$ cat config.mk
export PLATFORM = asap7
export DESIGN_NAME = fft_p2s
export DESIGN_NICKNAME = d
export VERILOG_FILES = /design/src/rtl/fas_pkg.sv /design/src/rtl/p2s_frame_buf.sv /design/src/rtl/fft_p2s.sv
export SDC_FILE = /design/constraint.sdc
export NUM_CORES = 1
export LEC_CHECK = 0
export BUFFER_PORTS_ARGS = -buffer_cell BUFx2_ASAP7_75t_R
export CAP_MARGIN = 20
export CORE_MARGIN = 2
export CORE_UTILIZATION = 56
export CORNER = BC
export CTS_BUF_LIST = BUFx4_ASAP7_75t_R BUFx8_ASAP7_75t_R
export CTS_CLUSTER_SIZE = 28
export DETAILED_ROUTE_END_ITERATION = 10
export PLACE_DENSITY_LB_ADDON = 0.1
export SETUP_SLACK_MARGIN = 2.0
export SYNTH_ARGS = -nofsm -noshare
export SYNTH_HDL_FRONTEND = slang
export SYNTH_SLANG_ARGS = --single-unit
$ cat constraint.sdc
# times in ps, capacitances in fF
create_clock -name clk -period 311 [get_ports clk]
set_input_delay 15.55 -clock clk [delete_from_list [all_inputs] [get_ports clk]]
set_output_delay 15.55 -clock clk [all_outputs]
set_load 5 [all_outputs]
$ cat src/rtl/fas_pkg.sv
// fas_pkg: shared FFT frame constants and types
package fas_pkg;
  localparam int FFT_N = 16;
  localparam int FFT_IDX_W = 4;
  localparam int FFT_DW = 32;
  typedef logic signed [FFT_DW-1:0] fft_bin_t;
  typedef fft_bin_t fft_frame_t [FFT_N];
endpackage

$ cat src/rtl/p2s_frame_buf.sv
// p2s_frame_buf: one frame register bank with parallel load and indexed read
module p2s_frame_buf
  import fas_pkg::*;
#(
  parameter int DW = FFT_DW
) (
  input  logic                 clk,
  input  logic                 load,
  input  logic [DW-1:0]        wr_d [FFT_N],
  input  logic [FFT_IDX_W-1:0] rd_idx,
  output logic [DW-1:0]        rd_d
);
  logic [DW-1:0] mem [FFT_N];
  always_ff @(posedge clk)
    if (load) mem <= wr_d;
  assign rd_d = mem[rd_idx];
endmodule

$ cat src/rtl/fft_p2s.sv
// fft_p2s: ping-pong parallel-to-serial drain of 16-bin FFT frames
module fft_p2s
  import fas_pkg::*;
#(
  parameter int DW = FFT_DW,
  parameter int CNT_W = 8
) (
  input  logic                 clk,
  input  logic                 rst,
  input  logic                 fft_valid,
  input  logic [DW-1:0]        fft_d0,
  input  logic [DW-1:0]        fft_d1,
  input  logic [DW-1:0]        fft_d2,
  input  logic [DW-1:0]        fft_d3,
  input  logic [DW-1:0]        fft_d4,
  input  logic [DW-1:0]        fft_d5,
  input  logic [DW-1:0]        fft_d6,
  input  logic [DW-1:0]        fft_d7,
  input  logic [DW-1:0]        fft_d8,
  input  logic [DW-1:0]        fft_d9,
  input  logic [DW-1:0]        fft_d10,
  input  logic [DW-1:0]        fft_d11,
  input  logic [DW-1:0]        fft_d12,
  input  logic [DW-1:0]        fft_d13,
  input  logic [DW-1:0]        fft_d14,
  input  logic [DW-1:0]        fft_d15,
  input  logic                 out_ready,
  output logic                 out_valid,
  output logic [DW-1:0]        out_d,
  output logic [FFT_IDX_W-1:0] out_idx,
  output logic                 out_last,
  output logic                 drop,
  output logic [CNT_W-1:0]     drop_cnt
);
  logic [DW-1:0] frame [FFT_N];
  logic [DW-1:0] rd0, rd1;
  logic [1:0] pending;
  logic [FFT_IDX_W-1:0] idx;
  logic wr_sel, rd_sel, xfer, rel, free, acc, rej;
  assign frame = '{fft_d0, fft_d1, fft_d2, fft_d3, fft_d4, fft_d5, fft_d6, fft_d7,
                   fft_d8, fft_d9, fft_d10, fft_d11, fft_d12, fft_d13, fft_d14, fft_d15};
  assign out_valid = pending != 2'd0;
  assign xfer = out_valid && out_ready;
  assign rel = xfer && idx == FFT_IDX_W'(FFT_N - 1);
  // releasing the oldest frame this cycle frees its slot for a coincident arrival
  assign free = pending < 2'd2 || rel;
  assign acc = fft_valid && free && !rst;
  assign rej = fft_valid && !free;
  p2s_frame_buf #(.DW(DW)) u_buf0 (
    .clk(clk), .load(acc && !wr_sel), .wr_d(frame), .rd_idx(idx), .rd_d(rd0)
  );
  p2s_frame_buf #(.DW(DW)) u_buf1 (
    .clk(clk), .load(acc && wr_sel), .wr_d(frame), .rd_idx(idx), .rd_d(rd1)
  );
  assign out_d = out_valid ? (rd_sel ? rd1 : rd0) : '0;
  assign out_idx = idx;
  assign out_last = out_valid && idx == FFT_IDX_W'(FFT_N - 1);
  always_ff @(posedge clk) begin
    if (rst) begin
      pending <= '0;
      idx <= '0;
      wr_sel <= 1'b0;
      rd_sel <= 1'b0;
      drop <= 1'b0;
      drop_cnt <= '0;
    end else begin
      pending <= pending + 2'(acc) - 2'(rel);
      if (xfer) idx <= idx + FFT_IDX_W'(1);
      if (rel) rd_sel <= ~rd_sel;
      if (acc) wr_sel <= ~wr_sel;
      drop <= rej;
      if (rej && drop_cnt != '1) drop_cnt <= drop_cnt + CNT_W'(1);
    end
  end
endmodule

==> results of run 1 <==
power by group:
group	internal [mW]	leakage [nW]	total (mW)	switching, mW
Sequential	7.32	160	8.29	0.970
Clock	2.62	28.0	4.58	1.96
Combinational	3.78	458	6.54	2.76
Total	13.7	647	19.4	5.69
worst max path at each step:
| stage | from | end | slack [ps] | depth (start not counted) |
|---|---|---|---|---|
| floorplan | pending[1]$_SDFF_PP0_ | u_buf1.mem[457]$_DFFE_PP_ | 77 | 9 |
| global placement | out_idx[0]$_SDFFE_PP0P_ | out_d[15] | 15 | 8 |
| detailed placement | out_idx[0]$_SDFFE_PP0P_ | out_d[15] | 14 | 8 |
| CTS | out_idx[0]$_SDFFE_PP0P_ | out_d[15] | -47 | 9 |
| global route | out_idx[1]$_SDFFE_PP0P_ | out_d[19] | -62 | 8 |
| finish | out_idx[0]$_SDFFE_PP0P_ | out_d[7] | -56 | 8 |
layer usage:
layer  up-vias  share of wire
M1       24600              -
M2       35500           0.26
M3        6977           0.51
M4        1379           0.15
M5          54          0.078
M6          22         0.0062
M7           -         0.0024
cells by family after synthesis:
group,Yosys count,share of synthesized area
flip-flops,1041,0.437
AND/OR/NAND/NOR,1752,0.221
buffers and inverters,839,0.0821
AO/OA/AOI/OAI,1769,0.259
XOR/XNOR,6,0.00138
Yosys cell counts (5+ instances only):
library cell / instances
OA222x2: 27
AO221x1: 10
BUFx4f: 42
BUFx6f: 37
OR2x2: 16
OAI21x1: 17
AO211x2: 5
AND3x1: 57
AND2x2: 513
AO21x2: 5
NAND2x1: 571
OA33x2: 27
OR3x1: 121
INVx1: 407
NOR2x1: 461
AOI21x1: 111
OA221x2: 5
BUFx12f: 11
XNOR2x2: 6
BUFx2: 258
OA211x2: 379
DFFHQNx1: 1041
BUFx3: 82
OA21x2: 272
AO21x1: 909
timing repair:
item / in CTS / in global routing
resized for setup: 189 / 54
setup buffers: 16 / 12
gates cloned: 22 / 3
hold buffers: 1265 / 1520
pin swaps: 11 / 52
hold endpoints to repair: 1041 / 698
setup endpoints to repair: 32 / 72
worst max-delay path, stage by stage (launching register included):
cell and delay (ps):
DFFHQNx3 61, BUFx12f 20, BUFx16f 19, AND2x4 24, AOI21x1 6, OA222x2 24, OA211x2 34, OA33x2 35
BUFx6f 17
registers in the layout, indices dropped and copies added (netlist names):
| name | count |
|---|---|
| u_buf0.mem | 512 |
| u_buf1.mem | 512 |
| drop_cnt | 8 |
| out_idx | 4 |
| pending | 2 |
| drop | 1 |
| rd_sel | 1 |
| wr_sel | 1 |
layout make-up:
| cell class | instances | share of cell area |
|---|---|---|
| well taps | 323 | 0.00959 |
| inverters | 409 | 0.0184 |
| clock inverters | 15 | 0.00102 |
| flip-flops and latches | 1041 | 0.309 |
| repair buffers | 3597 | 0.287 |
| clock buffers | 199 | 0.0326 |
| repair inverters | 1 | 0.0000891 |
| multi-input cells | 3528 | 0.342 |
==> results by group, run 1 <==
Status
  • Status: finished, violations left
  • Failing checks: hold timing, setup timing

Drt
  • Vias: 68500
  • Final ANT Viol Nets: 0
  • Routed wire length: about 28 mm
  • DR WL M4: 4.05 mm
  • M2 wire length: 7.16 mm
  • Drt drc: 0
  • Initial DRC Count: 1872
  • Routed wl M3: 14.0 mm
  • WL/cell: 3.03 um
  • Vias per cell: 7.52
  • DR pass1 iterations: 6

Place
  • Dpl ws: 14.3 ps
  • PortBufs: 562
  • Final GP Congestion: 0.652
  • Final HPWL DP: 16.3 mm
  • Placed Area: 730 um2
  • Placed Cells: approximately 6100

Setup path
  • Worst setup EP type: output port
  • CP max FO: 33
  • Reg-to-reg setup timing slack: -24 ps
  • Worst r2r src: out_idx[1]$_SDFFE_PP0P_
  • CP Data Arrival Time: 351 ps
  • Critical path class: register to output port
  • R2R depth: 8
  • WP data required: 295 ps
  • Worst r2r dst: u_buf1.mem[47]$_DFFE_PP_
  • Worst Setup Start Kind: register

Logic synthesis
  • Synthesis Warnings: 1
  • Synth async-reset ratio: 0
  • Share of the yosys chip area belonging to registers: 0.437
  • Mean Syn Cell Area: about 0.13 um2
  • Synth Register Bits: between 1000 and 1500
  • Cell taking the most area after synthesis: DFFHQNx1
  • Post-synth top flop: DFFHQNx1
  • Synth cell types: 34
  • Area share of the largest cell type after synthesis: 0.437
  • Syn Nets: between 5000 and 6000
  • Post-Syn Area: about 700 um2
  • Ranking of synthesized cells by area: DFFHQNx1, AO21x1, NAND2x1, AND2x2, OA211x2
  • Synth Instances: about 5400

Job
  • Max_cap viols: 0

Finish
  • Commonest non-fill, non-tap cells in the layout: BUFx2, DFFHQNx1, AO21x1
  • Final net count: 9212
  • Sequential cell area: approximately 300 um2
  • Design Area, Final: between 900 and 1000 um2
  • Core Util, Final: 0.802
  • Most common cell after layout, fill and taps aside: BUFx2
  • Filler cells: 5003
  • Non-filler cells, final: 9113
  • Multi-input gate area: 336 um2
  • Share of layout cells above drive strength 1: 0.580
  • Area Overhead vs Synth: 41.3%
  • Antenna Cells: 0

Clocking
  • Longest Clk Path Bufs: 3
  • Clk sink count: 1041
  • CTS tree: done
  • CTS buffer count: between 100 and 150
  • Worst-path clk slew: between 10 and 15 ps
  • Worst-skew pair later-pin latency: 80 ps
  • H-tree depth: 3
  • Root buffer cell: BUFx8

Pwr
  • PwrDens: 19800 nW/um2
  • LEAKAGE: 647 nW
  • Total power: ~19 mW
  • VDD IR-drop max: just under 7000 uV

Floorplan
  • Starting Density: 0.568
  • Die Y-Extent: a little under 40 um
  • Row cnt: 129
  • Die area: 1540 um2
  • Io pins: 563
  • Total core area: 1220 um2
  • Die Width: just under 40 um

Timing
  • Final Skew: 6.08 ps
  • Final Cycle Share: 1.18
  • Max Slew Vio Count: 0
  • PnR worst setup slack: -56.0 ps
  • Worst-Margin Slew: 289 ps
  • RSZ-0062 raised after global routing: yes
  • Hold Violations, Final: 130
  • Max Fclk: 2.73 GHz
  • Worst slew margin: 0.0968
  • Final setup fails: 60
  • Min cycle time layout: about 370 ps
  • Hold slack: -20.8 ps
  • Total negative slack: -1777 ps

Global route
  • Grt M2 use: 0.331
  • Gr ovfl total: 0
  • Vias in the first global route: slightly above 50000
  • Tot GR Track Use: 0.172
  • First-pass GRT wire length: approximately 32 mm
  • M4 GRT Util: 0.0729
  • M3 Use GR: 0.370
  • Most Crowded Layer GR: M3
  • Largest net degree at the start of global routing: 83

Worst hold path
  • Hold-critical path depth: 4
  • Start point of the worst min-delay path: fft_d4[30]
  • Worst Hold Class: input pin to register
  • WHS Endpoint: u_buf1.mem[382]$_DFFE_PP_
Note: power is estimated with default switching activity, not from simulation.
==> run 2: changes to the inputs <==
PLACE_DENSITY = 0.78   (was default)
PLACE_DENSITY_LB_ADDON = default   (was 0.1)
==> run 2 against run 1 <==
The flow finishes with violations (setup timing). Fmax shrank 0.18%. Wire length grew 5.3%. Clock-buffer cell count decreased by 5. Clock skew is 1.8 ps higher. Register-to-register slack improved by 16 ps. Flip-flop and latch count stayed put. Critical path type unchanged. Largest cell class unchanged.
==> results by group, run 2 (same netlist as run 1, synthesis figures left out) <==
Worst hold path
  • Hold-critical path depth: 6 (+2)
  • WHS Endpoint: u_buf1.mem[342]$_DFFE_PP_
  • Worst Hold Class: input pin to register
  • Start point of the worst min-delay path: fft_d5[22]

Drt
  • Initial DRC Count: 2113 (+13%)
  • Final ANT Viol Nets: 0 (unchanged)
  • Vias per cell: 7.87 (+4.6%)
  • Drt drc: 0 (unchanged)
  • DR pass1 iterations: 6 (unchanged)
  • Routed wire length: 29.0 mm (+5.3%)
  • WL/cell: 3.23 um (+6.8%)
  • Vias: 70700 (+3.2%)

Floorplan
  • Io pins: 563 (unchanged)
  • Starting Density: 0.568 (unchanged)
  • Die Y-Extent: 39.2 um (unchanged)
  • Die area: 1540 um2 (unchanged)
  • Die Width: 39.2 um (unchanged)
  • Row cnt: 129 (unchanged)
  • Total core area: 1220 um2 (unchanged)

Place
  • Final HPWL DP: 16.0 mm (-2.1%)
  • Placed Cells: 6045 (-0.26%)
  • Dpl ws: 13.2 ps (-1.12 ps)
  • PortBufs: 562 (unchanged)
  • Final GP Congestion: 0.656 (+0.54%)
  • Placed Area: 729 um2 (-0.22%)

Setup path
  • CP max FO: 33 (unchanged)
  • Critical path class: register to output port
  • CP cell instances: BUFx6f -> BUFx12f -> BUFx12f -> NAND2x1 -> OA211x2 -> OR3x1 -> AND3x1 -> OA33x2 -> BUFx4f
  • CP delay by family, top: buffers and inverters
  • R2R depth: 9 (+1)
  • Worst Setup Start Kind: register
  • Worst setup EP type: output port
  • CP Data Arrival Time: 352 ps (about the same)
  • Worst r2r src: out_idx[0]$_SDFFE_PP0P_
  • Worst path most repeated cell: BUFx12f
  • Reg-to-reg setup timing slack: -8 ps (+16 ps)
  • CP peak stage delay: 56 ps (-5 ps)
  • CP bufs+invs: 4 (+1)
  • Worst r2r dst: u_buf1.mem[60]$_DFFE_PP_
  • WP data required: 295 ps (about the same)
  • CP max-delay cell: DFFHQNx3

Pwr
  • Int Pwr: 13.5 mW (-1.9%)
  • Clock share of power: 0.241 (+0.005)
  • Switching part of the total: 0.296 (+0.00320)
  • NetSw: 5.67 mW (-0.34%)
  • LEAKAGE: 651 nW (+0.77%)
  • PwrDens: 19600 nW/um2 (-0.88%)
  • VDD IR-drop max: 7250 uV (+5.2%)
  • Combinational power share: 0.326 (-0.011)
  • Seq pwr share: 0.433 (+0.006)

Finish
  • Commonest non-fill, non-tap cells in the layout: BUFx2, DFFHQNx1, AO21x1
  • Most common cell after layout, fill and taps aside: BUFx2
  • Core Util, Final: 0.798 (-0.00432)
  • Antenna Cells: 0 (unchanged)
  • Sequential cell area: 304 um2 (unchanged)
  • Area Overhead vs Synth: 40.5%
  • Largest regs: u_buf0.mem (512), u_buf1.mem (512), drop_cnt (8)
  • Multi-input gate area: 336 um2 (+0.16%)
  • Non-filler cells, final: 8985 (-1.4%)
  • Design Area, Final: 977 um2 (-0.54%)
  • Filler cells: 4239 (-15%)
  • Final net count: 9080 (-1.4%)
  • Share of layout cells above drive strength 1: 0.577 (-0.00240)

Clocking
  • Root buffer cell: BUFx8
  • Worst-skew pair later-pin latency: 81 ps (+2 ps)
  • Worst-path clk slew: 13 ps (about the same)
  • CTS buffer count: 116 (-1.7%)
  • Clk sink count: 1041 (unchanged)
  • Longest Clk Path Bufs: 3 (unchanged)
  • H-tree depth: 3 (unchanged)
  • CTS tree: done

Timing
  • Max Slew Vio Count: 0 (unchanged)
  • Hold slack: 2.55 ps (+23.4 ps)
  • Final setup fails: 74 (+23%)
  • Final Skew: 7.83 ps (+1.75 ps)
  • Min cycle time layout: 368 ps (+0.661 ps)
  • PnR worst setup slack: -56.6 ps (-0.661 ps)
  • Hold Violations, Final: 0 (-100%)
  • Worst-Margin Slew: 163 ps (-126 ps)
  • Final Cycle Share: 1.18 (+0.00213)
  • RSZ-0062 raised after global routing: yes
  • Max Fclk: 2.72 GHz (-0.18%)
  • Worst slew margin: 0.489 (+0.392)

Global route
  • Tot GR Track Use: 0.175 (+0.00321)
  • Gr ovfl total: 0 (unchanged)
  • Vias in the first global route: 53100 (+2.3%)
  • Largest net degree at the start of global routing: 109 (+31%)
  • First-pass GRT wire length: 32.7 mm (+1.8%)

Status
  • Failing checks: setup timing
  • Status: finished, violations left

Job
  • Max_cap viols: 0 (unchanged)
## run 2: changes by cell type in the layout (fill, tap and decap cells not counted), moves of 8 or more
cell	change
BUFx2	-153
AO21x2	+9
BUFx4f	+8
NAND2x1	-13
NAND2x2	+13
BUFx6f	-11
AO21x1	-9
## run 2: per-stage QoR
step / power [mW] / TNS [ps]
finish: 19.1 / -1730
global route: 19.3 / -1856
CTS: 18.1 / -1362
detailed placement: 13.1 / 0
global placement: 13.0 / 0
floorplan: 12.3 / 0
## run 2: worst max-delay path by stage
stage                             from                         to  slack, ps  depth (start not counted)
2_1_floorplan    pending[1]$_SDFF_PP0_  u_buf1.mem[457]$_DFFE_PP_         77                          9
3_3_place_gp   out_idx[0]$_SDFFE_PP0P_                  out_d[19]         13                          9
3_5_place_dp   out_idx[0]$_SDFFE_PP0P_                  out_d[19]         13                          9
4_1_cts        out_idx[1]$_SDFFE_PP0P_                  out_d[26]        -46                         10
5_1_grt        out_idx[1]$_SDFFE_PP0P_                  out_d[29]        -65                         10
6_report       out_idx[0]$_SDFFE_PP0P_                   out_d[7]        -57                          9
## run 2: cell type report
type                       count  share of cell area
timing repair buffer        3468               0.282
sequential                  1041               0.311
timing repair inverter         1           0.0000896
multi-input combinational   3527               0.344
tap                          323             0.00964
clock buffer                 194              0.0326
inverter                     409              0.0186
clock inverter                22             0.00148
## run 2: repair_timing
action	CTS	global route
resized for setup	239	71
setup buffers	33	21
pin swaps	62	45
endpoints found under the hold margin	1041	666
cloned	28	11
hold buffers	1265	1366
setup endpoints to repair	32	163
## run 2: power by group through the flow
stage | clock, mW | combinational [mW] | sequential (mW)
final | 4.60 | 6.24 | 8.29
after global routing | 4.69 | 6.34 | 8.33
after CTS | 4.49 | 5.38 | 8.19
after detailed placement | 0 | 4.72 | 8.33
after global placement | 0 | 4.68 | 8.32
after floorplan | 0 | 4.02 | 8.24
## run 2: per-layer routing
metal  global-route usage  vias up  wire length (um)
M2                  0.333    36000              6990
M3                  0.371     8419             14300
M7               0.000469        -                91
M1                      -    24300                 -
M6                      0       24                53
M5                 0.0739       70              2760
M4                 0.0753     1799              4870
## run 2: tightest hold or removal path: stages
cell	delay, ps
BUFx2	11
BUFx2	14
BUFx2	13
BUFx2	13
AND2x2	15
AO21x1	13
==> run 3: changes to the inputs <==
BUFFER_PORTS_ARGS = -buffer_cell BUFx4_ASAP7_75t_R   (was -buffer_cell BUFx2_ASAP7_75t_R)
CELL_PAD_IN_SITES_DETAIL_PLACEMENT = 0   (was default)
CELL_PAD_IN_SITES_GLOBAL_PLACEMENT = 1   (was default)
CORE_UTILIZATION = 48   (was 56)
PLACE_DENSITY = default   (was 0.78)
PLACE_DENSITY_LB_ADDON = 0.1   (was default)
==> run 3 against run 2 <==
The run still ends with setup timing unresolved. Cell count is 1.3% lower. Register-to-register slack worse by 9 ps. First-iteration DRC count is 31% lower. Via count is 8.1% lower. Total power is 1.2% lower. Die area is 15% higher. Fmax is 2.2% lower. Critical path type unchanged. Largest power group unchanged.
==> results by group, run 3 (same netlist as run 1, synthesis figures left out) <==
Worst hold path
  • Start point of the worst min-delay path: fft_d10[27]
  • WHS Endpoint: u_buf1.mem[187]$_DFFE_PP_
  • Hold-critical path depth: 6 (unchanged)
  • Worst Hold Class: input pin to register

Global route
  • Largest net degree at the start of global routing: 85 (-22%)
  • Vias in the first global route: 50700 (-4.4%)
  • First-pass GRT wire length: 32.7 mm (-0.22%)
  • Tot GR Track Use: 0.153 (-0.0219)
  • Gr ovfl total: 0 (unchanged)

Timing
  • PnR worst setup slack: -64.9 ps (-8.22 ps)
  • Hold slack: 4.76 ps (+2.21 ps)
  • Min cycle time layout: 376 ps (+8.22 ps)
  • Max Slew Vio Count: 0 (unchanged)
  • Hold Violations, Final: 0 (unchanged)
  • Max Fclk: 2.66 GHz (-2.2%)
  • Worst slew margin: 0.523 (+0.0336)
  • Worst-Margin Slew: 153 ps (-10.8 ps)
  • Final Cycle Share: 1.21 (+0.0264)
  • Final Skew: 6.55 ps (-1.28 ps)
  • RSZ-0062 raised after global routing: yes
  • Final setup fails: 149 (+100%)

Job
  • Max_cap viols: 0 (unchanged)

Finish
  • Share of layout cells above drive strength 1: 0.573 (-0.00474)
  • Antenna Cells: 0 (unchanged)
  • Largest regs: u_buf0.mem (512), u_buf1.mem (512), drop_cnt (8)
  • Most common cell after layout, fill and taps aside: BUFx2
  • Commonest non-fill, non-tap cells in the layout: BUFx2, DFFHQNx1, AO21x1
  • Area Overhead vs Synth: 42.8%
  • Final net count: 8934 (-1.6%)
  • Filler cells: 7056 (+66%)

Setup path
  • Worst setup EP type: output port
  • Reg-to-reg setup timing slack: -17 ps (-9 ps)
  • WP data required: 295 ps (about the same)
  • R2R depth: 13 (+4)
  • Worst r2r dst: u_buf0.mem[404]$_DFFE_PP_
  • Worst Setup Start Kind: register
  • Worst r2r src: out_idx[0]$_SDFFE_PP0P_
  • Critical path class: register to output port
  • CP max FO: 34 (+3.0%)
  • CP Data Arrival Time: 360 ps (+8 ps)

Clocking
  • CTS buffer count: 118 (+1.7%)
  • Clk sink count: 1041 (unchanged)
  • CTS tree: done
  • Longest Clk Path Bufs: 3 (unchanged)
  • Worst-skew pair later-pin latency: 80 ps (about the same)
  • Worst-path clk slew: 12 ps (about the same)
  • Root buffer cell: BUFx8
  • H-tree depth: 3 (unchanged)

Pwr
  • NetSw: 5.32 mW (-6.2%)
  • Combinational power share: 0.321 (-0.005)
  • VDD IR-drop max: 11700 uV (+61%)
  • Switching part of the total: 0.281 (-0.0151)
  • LEAKAGE: 679 nW (+4.3%)
  • Clock share of power: 0.243 (+0.002)
  • PwrDens: 19000 nW/um2 (-2.8%)
  • Seq pwr share: 0.436 (+0.003)
  • Int Pwr: 13.6 mW (+0.89%)

Floorplan
  • Total core area: 1430 um2 (+17%)
  • Io pins: 563 (unchanged)
  • Die Y-Extent: 42.1 um (+7.2%)
  • Row cnt: 140 (+8.5%)
  • Die Width: 42.1 um (+7.2%)
  • Starting Density: 0.484 (-0.0833)
  • Die area: 1770 um2 (+15%)

Drt
  • DR pass1 iterations: 5 (-1)
  • M2 wire length: 8.23 mm (+18%)
  • Routed wl M3: 13.7 mm (-4.2%)
  • WL/cell: 2.97 um (-8.2%)
  • Routed wire length: 26.3 mm (-9.4%)
  • Vias: 65000 (-8.1%)
  • Initial DRC Count: 1451 (-31%)
  • Final ANT Viol Nets: 0 (unchanged)
  • DR WL M4: 3.03 mm (-38%)
  • Drt drc: 0 (unchanged)
  • Vias per cell: 7.33 (-6.9%)

Status
  • Status: finished, violations left
  • Failing checks: setup timing

Place
  • Final GP Congestion: 0.611 (-6.8%)
  • Final HPWL DP: 16.9 mm (+6.2%)
  • Dpl ws: -3.95 ps (-17.2 ps)
  • PortBufs: 562 (unchanged)
[run 3: cell count changes in the layout (fill, tap and decap cells not counted), sizes merged]
cell  change
BUF     -134
INV       -9
[run 3: worst max-delay path by stage]
stage | startpoint | cells past startpoint | endpoint
2_1_floorplan | pending[1]$_SDFF_PP0_ | 9 | u_buf1.mem[457]$_DFFE_PP_
3_3_place_gp | out_idx[0]$_SDFFE_PP0P_ | 6 | out_d[13]
3_5_place_dp | out_idx[0]$_SDFFE_PP0P_ | 6 | out_d[13]
4_1_cts | out_idx[0]$_SDFFE_PP0P_ | 11 | out_d[13]
5_1_grt | out_idx[1]$_SDFFE_PP0P_ | 9 | out_d[13]
6_report | out_idx[0]$_SDFFE_PP0P_ | 9 | out_d[13]
[run 3: timing repair]
item	4_1_cts	5_1_grt
setup endpoints to repair	32	363
pin swaps	37	64
hold endpoints to repair	1041	638
gates resized for setup	153	250
gates cloned	15	44
hold buffers	1272	1137
setup buffers	31	67
[run 3: layout make-up]
class | instances | area (um2) | share of cell area
sequential | 1041 | 304 | 0.306
clock inverter | 14 | 0.889 | 0.000896
multi-input combinational | 3527 | 339 | 0.342
inverter | 409 | 18.1 | 0.0182
tap | 351 | 10.2 | 0.0103
timing repair buffer | 3321 | 288 | 0.290
clock buffer | 207 | 32.9 | 0.0331
[run 3: stage by stage]
step                instance area (um2)  power [mW]   util  instances  setup TNS, ps
finish                              993        18.9  0.692       8870          -2496
global route                        993        19.3  0.692       8870          -3146
CTS                                 885        18.2  0.617       7624          -1736
detailed placement                  747        13.2  0.521       6086          -3.95
global placement                    747        13.2  0.521       6086          -6.06
floorplan                           695        12.3      -       5407              0
[run 3: metal layers]
metal,part of all wire,vias to the layer above,GRT usage
M7,0.00019,-,0
M6,0.00042,2,0
M5,0.052,12,0.0463
M4,0.11,868,0.0546
M3,0.52,4875,0.336
M2,0.31,35200,0.305
M1,-,24100,-
[run 3: worst max-delay path: stages (launching register included)]
cell      delay, ps
DFFHQNx3         51
BUFx6f           18
BUFx6f           13
BUFx3            15
BUFx16f          21
OA211x2          35
OR3x1            25
AND3x4           26
OA33x2           37
BUFx6f           18
[run 3: power by group through the flow]
stage	clock [mW]	combinational (mW)	sequential, mW
after floorplan	0	4.02	8.24
after global placement	0	4.83	8.35
after detailed placement	0	4.85	8.35
after CTS	4.57	5.43	8.20
after global routing	4.74	6.25	8.29
final	4.59	6.06	8.24
